### src/rtl/frame_buf_sched.sv
`default_nettype none
// ============================================================================
// Module   : frame_buf_sched
// Purpose  : Ping-pong display buffer scheduler: scan counters, front/back
//            swap at frame boundaries, one-hot Bigmux selects, read address.
// Revision : 1.0 - initial release
// ============================================================================
module frame_buf_sched #(
  parameter int H_ACTIVE = 4,
  parameter int H_BLANK  = 2,
  parameter int V_ACTIVE = 3,
  parameter int V_BLANK  = 1,
  parameter int AW       = 4
) (
  input  logic          Clk,
  input  logic          Reset_n,
  input  logic          Enable,
  input  logic          WrDone,
  output logic          WrBuf,
  output logic          BufRelease,
  output logic          SelBuf0,
  output logic          SelBuf1,
  output logic          SelBlank,
  output logic [AW-1:0] RdAddr,
  output logic          FrameStart,
  output logic          Overrun,
  output logic [7:0]    RepeatCnt
);

  localparam int H_TOTAL = H_ACTIVE + H_BLANK;
  localparam int V_TOTAL = V_ACTIVE + V_BLANK;
  localparam int HW      = (H_TOTAL > 1) ? $clog2(H_TOTAL) : 1;
  localparam int VW      = (V_TOTAL > 1) ? $clog2(V_TOTAL) : 1;

  localparam logic [HW-1:0] H_LAST  = HW'(H_TOTAL - 1);
  localparam logic [VW-1:0] V_LAST  = VW'(V_TOTAL - 1);
  localparam logic [HW-1:0] H_ACT_C = HW'(H_ACTIVE);
  localparam logic [VW-1:0] V_ACT_C = VW'(V_ACTIVE);

  typedef enum logic [0:0] {S_IDLE = 1'b0, S_RUN = 1'b1} state_t;

  state_t        state_q, state_d;
  logic [HW-1:0] hcnt_q, hcnt_d;
  logic [VW-1:0] vcnt_q, vcnt_d;
  logic          front_q, front_d;
  logic          wrbuf_q, wrbuf_d;
  logic          ready_q, ready_d;
  logic [7:0]    rep_q, rep_d;
  logic          rel_q, rel_d;
  logic          ovr_q, ovr_d;
  logic          sel0_q, sel0_d;
  logic          sel1_q, sel1_d;
  logic          blank_q, blank_d;
  logic          fs_q, fs_d;
  logic [AW-1:0] addr_q, addr_d;
  logic [AW-1:0] pix_q, pix_d;

  logic          w_ready;
  logic          w_frame_end;
  logic          w_active;
  logic          w_origin;
  logic [AW-1:0] w_base;

  assign w_ready     = ready_q | WrDone;
  assign w_frame_end = (hcnt_q == H_LAST) && (vcnt_q == V_LAST);

  always_comb begin
    state_d = state_q;
    hcnt_d  = hcnt_q;
    vcnt_d  = vcnt_q;
    front_d = front_q;
    wrbuf_d = wrbuf_q;
    ready_d = ready_q;
    rep_d   = rep_q;
    rel_d   = 1'b0;
    ovr_d   = WrDone & ready_q;

    case (state_q)
      S_IDLE: begin
        hcnt_d = '0;
        vcnt_d = '0;
        if (Enable && w_ready) begin
          state_d = S_RUN;
          front_d = wrbuf_q;
          wrbuf_d = front_q;
          ready_d = 1'b0;
          rel_d   = 1'b1;
        end else begin
          ready_d = w_ready;
        end
      end
      S_RUN: begin
        if (w_frame_end) begin
          hcnt_d = '0;
          vcnt_d = '0;
          // A WrDone landing on the frame-end cycle still makes this swap.
          if (w_ready) begin
            front_d = wrbuf_q;
            wrbuf_d = front_q;
            ready_d = 1'b0;
            rel_d   = 1'b1;
          end else if (rep_q != 8'hFF) begin
            rep_d = rep_q + 8'd1;
          end
          if (!Enable) begin
            state_d = S_IDLE;
          end
        end else begin
          ready_d = w_ready;
          if (hcnt_q == H_LAST) begin
            hcnt_d = '0;
            vcnt_d = vcnt_q + VW'(1);
          end else begin
            hcnt_d = hcnt_q + HW'(1);
          end
        end
      end
      default: state_d = S_IDLE;
    endcase
  end

  // Outputs are computed from the next scan position so they line up with it.
  assign w_origin = (hcnt_d == '0) && (vcnt_d == '0);
  assign w_active = (state_d == S_RUN) && (hcnt_d < H_ACT_C) && (vcnt_d < V_ACT_C);
  assign w_base   = ((state_d != S_RUN) || w_origin) ? '0 : pix_q;

  always_comb begin
    fs_d    = (state_d == S_RUN) && w_origin;
    sel0_d  = w_active & ~front_d;
    sel1_d  = w_active & front_d;
    blank_d = ~w_active;
    addr_d  = w_active ? w_base : '0;
    pix_d   = w_active ? (w_base + AW'(1)) : w_base;
  end

  always_ff @(posedge Clk or negedge Reset_n) begin
    if (!Reset_n) begin
      state_q <= S_IDLE;
      hcnt_q  <= '0;
      vcnt_q  <= '0;
      front_q <= 1'b0;
      wrbuf_q <= 1'b1;
      ready_q <= 1'b0;
      rep_q   <= '0;
      rel_q   <= 1'b0;
      ovr_q   <= 1'b0;
      sel0_q  <= 1'b0;
      sel1_q  <= 1'b0;
      blank_q <= 1'b1;
      fs_q    <= 1'b0;
      addr_q  <= '0;
      pix_q   <= '0;
    end else begin
      state_q <= state_d;
      hcnt_q  <= hcnt_d;
      vcnt_q  <= vcnt_d;
      front_q <= front_d;
      wrbuf_q <= wrbuf_d;
      ready_q <= ready_d;
      rep_q   <= rep_d;
      rel_q   <= rel_d;
      ovr_q   <= ovr_d;
      sel0_q  <= sel0_d;
      sel1_q  <= sel1_d;
      blank_q <= blank_d;
      fs_q    <= fs_d;
      addr_q  <= addr_d;
      pix_q   <= pix_d;
    end
  end

  assign WrBuf      = wrbuf_q;
  assign BufRelease = rel_q;
  assign SelBuf0    = sel0_q;
  assign SelBuf1    = sel1_q;
  assign SelBlank   = blank_q;
  assign RdAddr     = addr_q;
  assign FrameStart = fs_q;
  assign Overrun    = ovr_q;
  assign RepeatCnt  = rep_q;

endmodule
`default_nettype wire

### config.mk
export PLATFORM = ihp-sg13g2
export DESIGN_NAME = frame_buf_sched
export DESIGN_NICKNAME = d
export VERILOG_FILES = /design/src/rtl/frame_buf_sched.sv
export SDC_FILE = /design/constraint.sdc
export NUM_CORES = 1
export LEC_CHECK = 0
export BUFFER_PORTS_ARGS = -buffer_cell sg13g2_buf_4
export CAP_MARGIN = 40
export CORE_MARGIN = 20
export CORE_UTILIZATION = 30
export DETAILED_ROUTE_END_ITERATION = 6
export GPL_ROUTABILITY_DRIVEN = 0
export PLACE_DENSITY = 0.55
export SYNTH_ARGS = -nofsm -noshare
export SYNTH_HDL_FRONTEND = slang
export SYNTH_SLANG_ARGS = --single-unit
### constraint.sdc
create_clock -name Clk -period 1.45 [get_ports Clk]
set_input_delay 0.2175 -clock Clk [delete_from_list [all_inputs] [get_ports Clk]]
set_output_delay 0.2175 -clock Clk [all_outputs]
set_load 0.1 [all_outputs]
==> results of run 1 <==
-- final cells by class --
cell class	count	area (sq um)
inverter	11	61.7
multi-input combinational	93	933
clock inverter	1	5.44
clock buffer	9	131
fill	505	5020
timing repair buffer	31	385
sequential	31	1520
-- registers in the layout (all words and copies together), names as in the netlist --
register and flops:
WrBuf 1, pix_q 4, state_q 1, Overrun 1, RepeatCnt 8, hcnt_q 3
front_q 1, vcnt_q 2, BufRelease 1, RdAddr 4, SelBlank 1, ready_q 1
FrameStart 1, SelBuf1 1, SelBuf0 1
-- metrics by stage --
stage,instances,setup slack [ns]
final,176,0.158
after global placement,166,0.202
after floorplan,139,0.118
after global routing,176,0.0684
after detailed placement,166,0.181
after CTS,176,0.166
-- synthesized netlist by cell type, drive strengths merged, types with 4 or more instances --
| cell | instances | share of area [%] |
|---|---|---|
| nand3 | 7 | 2.5 |
| and3 | 5 | 2.5 |
| nand2 | 10 | 2.9 |
| a21oi | 8 | 2.8 |
| nand2b | 9 | 3.2 |
| inv | 11 | 2.4 |
| buf | 4 | 2.7 |
| o21ai | 10 | 3.5 |
| xnor2 | 6 | 3.4 |
| and2 | 5 | 1.8 |
| dfrbpq | 31 | 59 |
| nor2 | 14 | 3.9 |
-- where the power goes --
group | internal, W | switching [W]
combinational | 0.000336 | 0.000624
clock | 0.000228 | 0.000199
sequential | 0.00148 | 0.000128
total | 0.00205 | 0.000951
-- placed cells by master, fill, tap and decap left out, drive strengths merged, types with 2 or more instances in the layout --
cell | Yosys | final
inv | 11 | 12
nor3 | 2 | 2
and3 | 5 | 5
nand3 | 7 | 7
nand4 | 3 | 3
dfrbpq | 31 | 31
buf | 4 | 40
o21ai | 10 | 10
a21oi | 8 | 8
xor2 | 3 | 3
nand2 | 10 | 10
xnor2 | 6 | 6
nand3b | 3 | 3
nand2b | 9 | 9
or3 | 3 | 3
nor2 | 14 | 14
and2 | 5 | 5
-- kinds of logic (layout without fill, tap and decap cells) --
group | after synthesis | count (layout) | share of synthesized area [%]
AO/OA/AOI/OAI | 21 | 21 | 7.79
AND/OR/NAND/NOR | 62 | 62 | 22.5
multiplexers | 1 | 1 | 0.702
XOR/XNOR | 9 | 9 | 5.06
buffers and inverters | 15 | 52 | 5.13
flip-flops | 31 | 31 | 58.8
-- how the worst max path moves through the flow --
| stage | endpoint | slack [ns] |
|---|---|---|
| final | RepeatCnt[4] | 0.16 |
| after global routing | RepeatCnt[3] | 0.07 |
| after CTS | RepeatCnt[3] | 0.17 |
| after detailed placement | RepeatCnt[4] | 0.18 |
| after global placement | RepeatCnt[5] | 0.20 |
| after floorplan | RepeatCnt[5] | 0.12 |
-- critical path, cell delays in order, from the launching register on --
cell      delay (ns)
dfrbpq_1        0.26
nand2_2         0.08
nor3_2          0.13
and3_2          0.20
nand4_1         0.26
nor3_2          0.12
xor2_1          0.11
-- routing by layer --
metal / wire (um) / vias up / track usage (%)
Metal2: 2110 / 484 / 8.38
Metal1: - / 561 / -
Metal4: 34 / 0 / 0
Metal5: 0 / - / 0
Metal3: 1890 / 12 / 5.95
==> flow_summary_export.csv, run 1 <==
group,metric,value,unit
final_layout,final_util,37.7,%
floorplanning,core-area,8050,sq um
setup_path,path_class,"reg2reg",
final_layout,drive_above_1_share,20.5,%
floorplanning,taps,0,
setup_path,crit_arrival,1.39,ns
routing,wl,4.04,mm
place,io_buffers,22,
power_and_ir_drop,p_per_area,989,nW/um^2
cts,cts_max_level,3,
floorplanning,start_util,32.1,%
global_route,overflow,0,
floorplanning,die-area,17600,sq um
timing,timing.hold.ws,0.159,ns
final_layout,final_area,3030,sq um
synth,syn_area_per_cell,18.6,sq um
place,dpl_cell_area,2900,sq um
timing,worst_pin_slew,0.266,ns
synth,synth_cell_type_count,27,
min_path,holdPathEnd,"Overrun",
place,detailed_place_hpwl,3.02,mm
power_and_ir_drop,total_power,0.00300,W
setup_path,ff2ff_path_depth,6,
power_and_ir_drop,ir_drop,3.36,mV
timing,fmax,0.774,GHz
cts,cts_root_buffer,"buf_4",
routing,first_pass_iters,4,
synth,ys_ff_latch,31,
synth,syn-cell-area,2580,sq um
setup_path,regToRegSetupSlack,0.16,ns
min_path,hp-class,"in2reg",
synth,yosysWarnings,1,
power_and_ir_drop,p_leak,330,nW
routing,routedWlPerCell,22.9,um
synth,syn_nets,143,
floorplanning,die_x,133,um
cts,holdBufCountCts,0,
global_route,grt_usage,3.51,%
timing,timing.final.crit_share,89.1,%
floorplanning,row_count,23,
timing,rsz0062_at_grt,"false",
global_route,grt_pass1_wl,6.48,mm
global_route,grt_max_degree,9,
timing,finalHoldViolCount,0,
floorplanning,ioPinCount,23,
routing,drc,0,
cts,postCtsSetupBuffers,0,
global_route,grt_antenna_before_repair,0,
cts,cts_buffer_depth,2,
setup_path,required,1.55,ns
synth,ys.flop_type,"dfrbpq_1",
run,max-cap-violations,0,
routing,ant_nets,0,
status,status,"completed",
routing,vias,1057,
setup_path,timing.critical_path.fanout_max,8,
floorplanning,die_y,133,um
final_layout,diodes,0,
setup_path,rr_endpoint,"RepeatCnt[4]",
setup_path,crit_path_start,"hcnt_q[0]",
final_layout,fin_nets,181,
timing,maxSlewHeadroom,89.4,%
routing,via_per_inst,6.01,
cts,cts_num_sinks,31,
cts,clkLatencyLatePin,0.22,ns
final_layout,area_growth,17.4,%
cts,numCtsBuffers,9,
setup_path,crit_path_end_kind,"flip-flop",
timing,setup_tns,0,ns
cts,cts-resized-gates,0,
timing,skew,0.00298,ns
cts,cts_tree,"built",
timing,fanout_violations,0,
synth,syn-instance-count,139,
routing,drt_iter0_drc,29,
synth,yosysSeqAreaShare,58.8,%
min_path,min_from,"WrDone",
min_path,hold_depth,2,
setup_path,startpoint_type,"flip-flop",
timing,finalMaxSlewViolations,0,
setup_path,r2r_start,"hcnt_q[0]",
cts,clk_pin_slew,0.04,ns
timing,fin_crit,1.29,ns
timing,setup_viol,0,
global_route,grt_pass1_vias,1074,
Note: power is estimated with default switching activity, not from simulation.
==> run 2, diff against run 1 <==
--- a/config.mk
+++ b/config.mk
@@ -11,7 +11,8 @@
 export CORE_UTILIZATION = 30
 export DETAILED_ROUTE_END_ITERATION = 6
 export GPL_ROUTABILITY_DRIVEN = 0
-export PLACE_DENSITY = 0.55
+export PLACE_DENSITY = 0.48
+export REMOVE_ABC_BUFFERS = 1
 export SYNTH_ARGS = -nofsm -noshare
 export SYNTH_HDL_FRONTEND = slang
 export SYNTH_SLANG_ARGS = --single-unit
==> run 2 against run 1 <==
  * Maximum frequency down 0.21%
  * Register-to-register slack about the same
  * Flip-flop and latch count unchanged
  * Via count down 0.57%
  * Worst setup slack worse by 0.0027 ns
  * Power up 0.13%
  * Die area unchanged
  * Highest routed layer unchanged
==> flow_summary_export.csv, run 2 (synthesized netlist as in run 1, its figures left out) <==
group,metric,value,unit
timing,setup_viol,0,
final_layout,diodes,0,
timing,setup_ws,0.155,ns
final_layout,final_area,3030,sq um
final_layout,fillCellCount,507,
power_and_ir_drop,ir_drop,4.68,mV
final_layout,fin_nets,181,
setup_path,crit_path_end_kind,"flip-flop",
place,dp.cells,166,
place,dp_slack,0.128,ns
setup_path,worst_setup_path_endpoint,"RepeatCnt[5]",
floorplanning,row_count,23,
setup_path,crit_slowest_cell,"dfrbpq_1",
power_and_ir_drop,power.switching,0.000955,W
power_and_ir_drop,seq_power_share,53.6,%
timing,rsz0062_at_grt,"false",
routing,metal3WireLength,2.05,mm
timing,fin_crit,1.29,ns
cts,cts_buffer_depth,2,
place,dpl_cell_area,2900,sq um
setup_path,cp.depth,6,
setup_path,regToRegSetupSlack,0.16,ns
min_path,hp-class,"in2reg",
cts,cts_num_sinks,31,
setup_path,crit_arrival,1.39,ns
setup_path,timing.critical_path.fanout_max,8,
power_and_ir_drop,clkPwrFrac,14.2,%
setup_path,ff2ff_path_depth,6,
power_and_ir_drop,p_sw_share,31.8,%
routing,drc,0,
cts,postCtsSetupBuffers,0,
floorplanning,taps,0,
cts,numCtsBuffers,9,
timing,finalHoldViolCount,0,
cts,cts_max_level,3,
timing,skew,0.00403,ns
cts,cts_root_buffer,"buf_4",
status,status,"completed",
floorplanning,die_x,133,um
routing,drt_iter0_drc,47,
final_layout,drive_above_1_share,20.5,%
global_route,grt_pass1_wl,6.79,mm
routing,via_per_inst,5.97,
setup_path,crit_path_start,"vcnt_q[0]",
setup_path,cp_cell_sequence,"inv_1, nor3_2, and3_2, nand4_1, nor2_1, xor2_1",
power_and_ir_drop,intPower,0.00205,W
routing,ant_nets,0,
routing,first_pass_iters,4,
routing,wl,4.17,mm
setup_path,path_class,"reg2reg",
floorplanning,start_util,32.1,%
routing,routedWlPerCell,23.7,um
cts,clkLatencyLatePin,0.22,ns
global_route,grt_usage,3.63,%
global_route,grt_pass1_vias,1129,
power_and_ir_drop,p_per_area,990,nW/um^2
final_layout,regArea,1520,sq um
cts,clk_pin_slew,0.04,ns
timing,finalMaxSlewViolations,0,
global_route,grt_antenna_before_repair,0,
setup_path,startpoint_type,"flip-flop",
power_and_ir_drop,power_frac_comb,32.2,%
timing,setup_tns,0,ns
setup_path,r2r_start,"vcnt_q[0]",
timing,timing.final.crit_share,89.3,%
routing,dr_wl_metal4,42,um
floorplanning,core-area,8050,sq um
final_layout,largest_reg_flops,8,
setup_path,slowest_delay,0.26,ns
cts,holdBufCountCts,0,
floorplanning,die-area,17600,sq um
power_and_ir_drop,p_leak,331,nW
place,detailed_place_hpwl,3.14,mm
cts,cts_tree,"built",
final_layout,stdcell_count,176,
power_and_ir_drop,total_power,0.00300,W
setup_path,critPathTopFamily,"simple AND/OR/NAND/NOR gates",
floorplanning,ioPinCount,23,
setup_path,rr_endpoint,"RepeatCnt[5]",
setup_path,required,1.54,ns
final_layout,multi_input_area,933,sq um
final_layout,area_growth,17.4,%
run,max-cap-violations,0,
timing,worst_pin_slew,0.259,ns
setup_path,path_buf_inv,1,
routing,wl_metal2,2.08,mm
place,io_buffers,22,
global_route,grt_max_degree,9,
global_route,overflow,0,
timing,fmax,0.772,GHz
floorplanning,die_y,133,um
routing,vias,1051,
timing,fanout_violations,0,
final_layout,final_cell_mix,"dfrbpq_1 (31), buf_4 (31), nor2_1 (14)",
timing,maxSlewHeadroom,89.7,%
==> run 2: cell counts in the layout (fill, tap and decap cells not counted) <==
No cell type changed its count.
==> run 2: power by group through the flow <==
stage / Sequential, W / Combinational (W) / Clock [W]
final: 0.00161 / 0.000968 / 0.000425
after global routing: 0.00163 / 0.00105 / 0.000475
after CTS: 0.00161 / 0.000984 / 0.000440
after detailed placement: 0.00162 / 0.000979 / 0
after global placement: 0.00161 / 0.000967 / 0
after floorplan: 0.00184 / 0.000472 / 0
==> run 2: per-layer routing <==
layer   track usage [%]  part of all wire [%]  vias to the layer above
Metal1                -                     -                      567
Metal2             8.55                    50                      479
Metal3             6.25                    49                        5
Metal4                0                   1.0                        0
Metal5                0                     0                        -
==> run 2: worst min-delay path by stage <==
stage	startpoint	to	slack (ns)	cells past startpoint
floorplan	front_q	WrBuf	0.26	1
global placement	front_q	WrBuf	0.26	1
detailed placement	front_q	WrBuf	0.27	1
CTS	WrDone	Overrun	0.14	2
global route	WrDone	Overrun	0.13	2
finish	WrDone	Overrun	0.15	2
==> run 2: cell type report <==
type	instances	area share (%)
clock buffer	9	4.31
clock inverter	1	0.179
inverter	11	2.03
multi-input combinational	93	30.7
sequential	31	50.1
timing repair buffer	31	12.7
==> run 2: through the flow <==
stage / util, % / hold WS [ns]
2_1_floorplan: - / 0.257
3_3_place_gp: 36.0 / 0.261
3_5_place_dp: 36.0 / 0.274
4_1_cts: 37.7 / 0.143
5_1_grt: 37.7 / 0.128
6_report: 37.7 / 0.151
==> run 2: worst register-to-register path, delay by kind of cell (launching register included) <==
family                    cells  stage delay (ns)
buffers and inverters         1             0.07
xor gates and xnor gates      1             0.12
and+or+nand+nor               4             0.71
DFF                           1             0.26
==> run 2: repair_timing <==
action / in CTS / in global routing
endpoints found under the setup margin: 0 / 2
resized for setup: 0 / 0
hold endpoints to repair: 0 / 0
==> run 3, diff against run 2 <==
--- a/config.mk
+++ b/config.mk
@@ -5,13 +5,14 @@
 export SDC_FILE = /design/constraint.sdc
 export NUM_CORES = 1
 export LEC_CHECK = 0
+export ABC_AREA = 1
 export BUFFER_PORTS_ARGS = -buffer_cell sg13g2_buf_4
 export CAP_MARGIN = 40
 export CORE_MARGIN = 20
 export CORE_UTILIZATION = 30
 export DETAILED_ROUTE_END_ITERATION = 6
 export GPL_ROUTABILITY_DRIVEN = 0
-export PLACE_DENSITY = 0.48
+export PLACE_DENSITY = 0.49
 export REMOVE_ABC_BUFFERS = 1
 export SYNTH_ARGS = -nofsm -noshare
 export SYNTH_HDL_FRONTEND = slang
==> run 3 against run 2 <==
  * Die area shrank 5.3%
  * Final area shrank 5.1%
  * Flip-flop and latch count is the same
  * Register-to-register slack gained 0.097 ns
  * Count of clock-buffer cells in the layout is the same
  * Hold slack lost 0.0048 ns
  * Maximum frequency grew 8.1%
  * Critical endpoint unchanged
  * Largest cell class unchanged
==> flow_summary_export.csv, run 3 <==
group,metric,value,unit
final_layout,largest_reg_flops,8,
cts,postCtsSetupBuffers,0,
cts,cts_tree,"built",
cts,cts_buffer_depth,2,
timing,fmax,0.835,GHz
synth,synth_common_cells,"dfrbpq_1 (31), inv_1 (24), nand2_1 (18), nor2_1 (12), nand2_2 (8)",
setup_path,regToRegSetupSlack,0.25,ns
timing,setup_viol,0,
setup_path,crit_path_end_kind,"flip-flop",
final_layout,final_cell_mix,"dfrbpq_1 (31), buf_4 (31), inv_1 (25)",
cts,clkLatencyLatePin,0.22,ns
routing,routedWlPerCell,21.6,um
synth,yosysWarnings,1,
timing,timing.final.crit_share,82.6,%
setup_path,path_class,"reg2reg",
final_layout,final_util,39.0,%
routing,vias,874,
min_path,min_from,"WrDone",
routing,drt_iter0_drc,19,
cts,cts_root_buffer,"buf_4",
power_and_ir_drop,p_per_area,1060,nW/um^2
final_layout,multi_input_area,731,sq um
routing,wl,3.67,mm
timing,setup_ws,0.253,ns
cts,numCtsBuffers,9,
floorplanning,die-area,16700,sq um
global_route,grt_antenna_before_repair,0,
routing,metal3WireLength,1.54,mm
final_layout,fin_nets,175,
min_path,holdPathEnd,"Overrun",
routing,via_per_inst,5.14,
status,status,"completed",
power_and_ir_drop,power_frac_comb,32.6,%
power_and_ir_drop,p_leak,294,nW
synth,syn-cell-area,2390,sq um
min_path,hp-class,"in2reg",
synth,yosysMostFrequentCell,"dfrbpq_1",
synth,synth_area_leaders,"dfrbpq_1 (64%), inv_1 (5.5%), nand2_1 (5.5%), nand2_2 (3.6%), nor2_1 (3.6%)",
synth,yosys.area.top_type,"dfrbpq_1",
power_and_ir_drop,seq_power_share,53.5,%
routing,drc,0,
place,io_buffers,22,
timing,fin_crit,1.20,ns
power_and_ir_drop,p_sw_share,32.5,%
routing,wl_metal2,2.07,mm
floorplanning,die_x,129,um
final_layout,fillCellCount,475,
floorplanning,row_count,22,
synth,synth_cell_type_count,20,
cts,cts-resized-gates,0,
setup_path,rr_endpoint,"RepeatCnt[5]",
global_route,grt_pass1_vias,949,
cts,holdBufCountCts,0,
floorplanning,ioPinCount,23,
final_layout,area_growth,20.6,%
global_route,grt_usage,3.48,%
timing,maxSlewHeadroom,91.0,%
synth,yosysSeqAreaShare,63.6,%
global_route,grt_pass1_wl,5.92,mm
global_route,overflow,0,
setup_path,timing.critical_path.fanout_max,4,
synth,syn_area_per_cell,18.0,sq um
power_and_ir_drop,intPower,0.00206,W
min_path,hold_depth,3,
final_layout,drive_above_1_share,27.6,%
synth,syn-instance-count,133,
run,max-cap-violations,0,
timing,finalHoldViolCount,0,
timing,fanout_violations,0,
power_and_ir_drop,clkPwrFrac,13.9,%
routing,first_pass_iters,4,
floorplanning,core-area,7380,sq um
cts,cts_max_level,3,
place,dp_slack,0.260,ns
cts,cts_num_sinks,31,
setup_path,required,1.55,ns
global_route,grt_max_degree,9,
synth,ys.flop_type,"dfrbpq_1",
power_and_ir_drop,power.switching,0.000990,W
timing,rsz0062_at_grt,"false",
timing,skew,0.00317,ns
floorplanning,die_y,129,um
floorplanning,start_util,32.3,%
cts,clk_pin_slew,0.04,ns
routing,ant_nets,0,
final_layout,diodes,0,
power_and_ir_drop,ir_drop,9.70,mV
setup_path,r2r_start,"RepeatCnt[0]",
synth,ys_ff_latch,31,
final_layout,regArea,1520,sq um
setup_path,startpoint_type,"flip-flop",
setup_path,ff2ff_path_depth,11,
place,detailed_place_hpwl,2.83,mm
timing,finalMaxSlewViolations,0,
routing,dr_wl_metal4,55,um
routing,top_layer_used,"Metal4",
floorplanning,taps,0,
synth,synth_top_area_share,63.6,%
setup_path,crit_arrival,1.30,ns
timing,worst_pin_slew,0.226,ns
## run 3: cell types whose count changed after synthesis, sizes merged, moves of 4 or more
| cell | delta |
|---|---|
| nand2 | +16 |
| nand2b | -8 |
| inv | +14 |
| buf | -4 |
| o21ai | -5 |
| and3 | -5 |
## run 3: layout make-up
type / count / area share (%)
clock buffers: 9 / 4.54
clock inverters: 1 / 0.189
inverters: 25 / 4.79
multi-input cells: 77 / 25.4
flip-flops and latches: 31 / 52.7
repair buffers: 27 / 12.4
## run 3: per-stage QoR
step	instances	setup TNS, ns	total power, W	hold WS (ns)	instance area, sq um
after global routing	170	0	0.00322	0.129	2880
final	170	0	0.00305	0.146	2880
after CTS	170	0	0.00309	0.135	2880
after detailed placement	160	0	0.00266	0.278	2740
after floorplan	133	-0.0185	0.00239	0.258	2390
after global placement	160	0	0.00265	0.271	2740
## run 3: critical path: stages, from the launching register on
cell	delay, ns
dfrbpq_1	0.23
inv_1	0.07
nor3_2	0.10
nand2_1	0.08
nor2b_1	0.09
nand2_1	0.09
nor2b_2	0.08
nand2_1	0.08
nand2_2	0.07
inv_2	0.05
nand2_1	0.05
xnor2_1	0.08
## run 3: cells by family (layout without fill, tap and decap cells)
family | Yosys count | after routing | share of synthesized area [%]
XOR/XNOR | 7 | 7 | 4.26
flip-flops | 31 | 31 | 63.6
AO/OA/AOI/OAI | 13 | 13 | 5.09
buffers and inverters | 25 | 62 | 5.78
AND/OR/NAND/NOR | 57 | 57 | 21.3
## run 3: power by group through the flow
stage               Sequential, W  Combinational, W  Clock (W)
floorplan                 0.00191          0.000480          0
global placement          0.00164           0.00101          0
detailed placement        0.00165           0.00101          0
CTS                       0.00164           0.00101   0.000440
global route              0.00165           0.00109   0.000475
finish                    0.00163          0.000994   0.000425
## run 3: worst max-delay path by stage
stage,cells past startpoint,slack [ns],from,to
2_1_floorplan,11,-0.009,RepeatCnt[0],RepeatCnt[5]
3_3_place_gp,9,0.25,WrDone,pix_q[3]
3_5_place_dp,9,0.26,WrDone,pix_q[3]
4_1_cts,11,0.25,RepeatCnt[0],RepeatCnt[5]
5_1_grt,8,0.09,state_q,pix_q[3]
6_report,11,0.25,RepeatCnt[0],RepeatCnt[5]
## run 3: routing by layer
layer   GRT usage (%)  vias up
Metal5              0        -
Metal3           5.17       11
Metal4              0        0
Metal2           9.23      356
Metal1              -      507
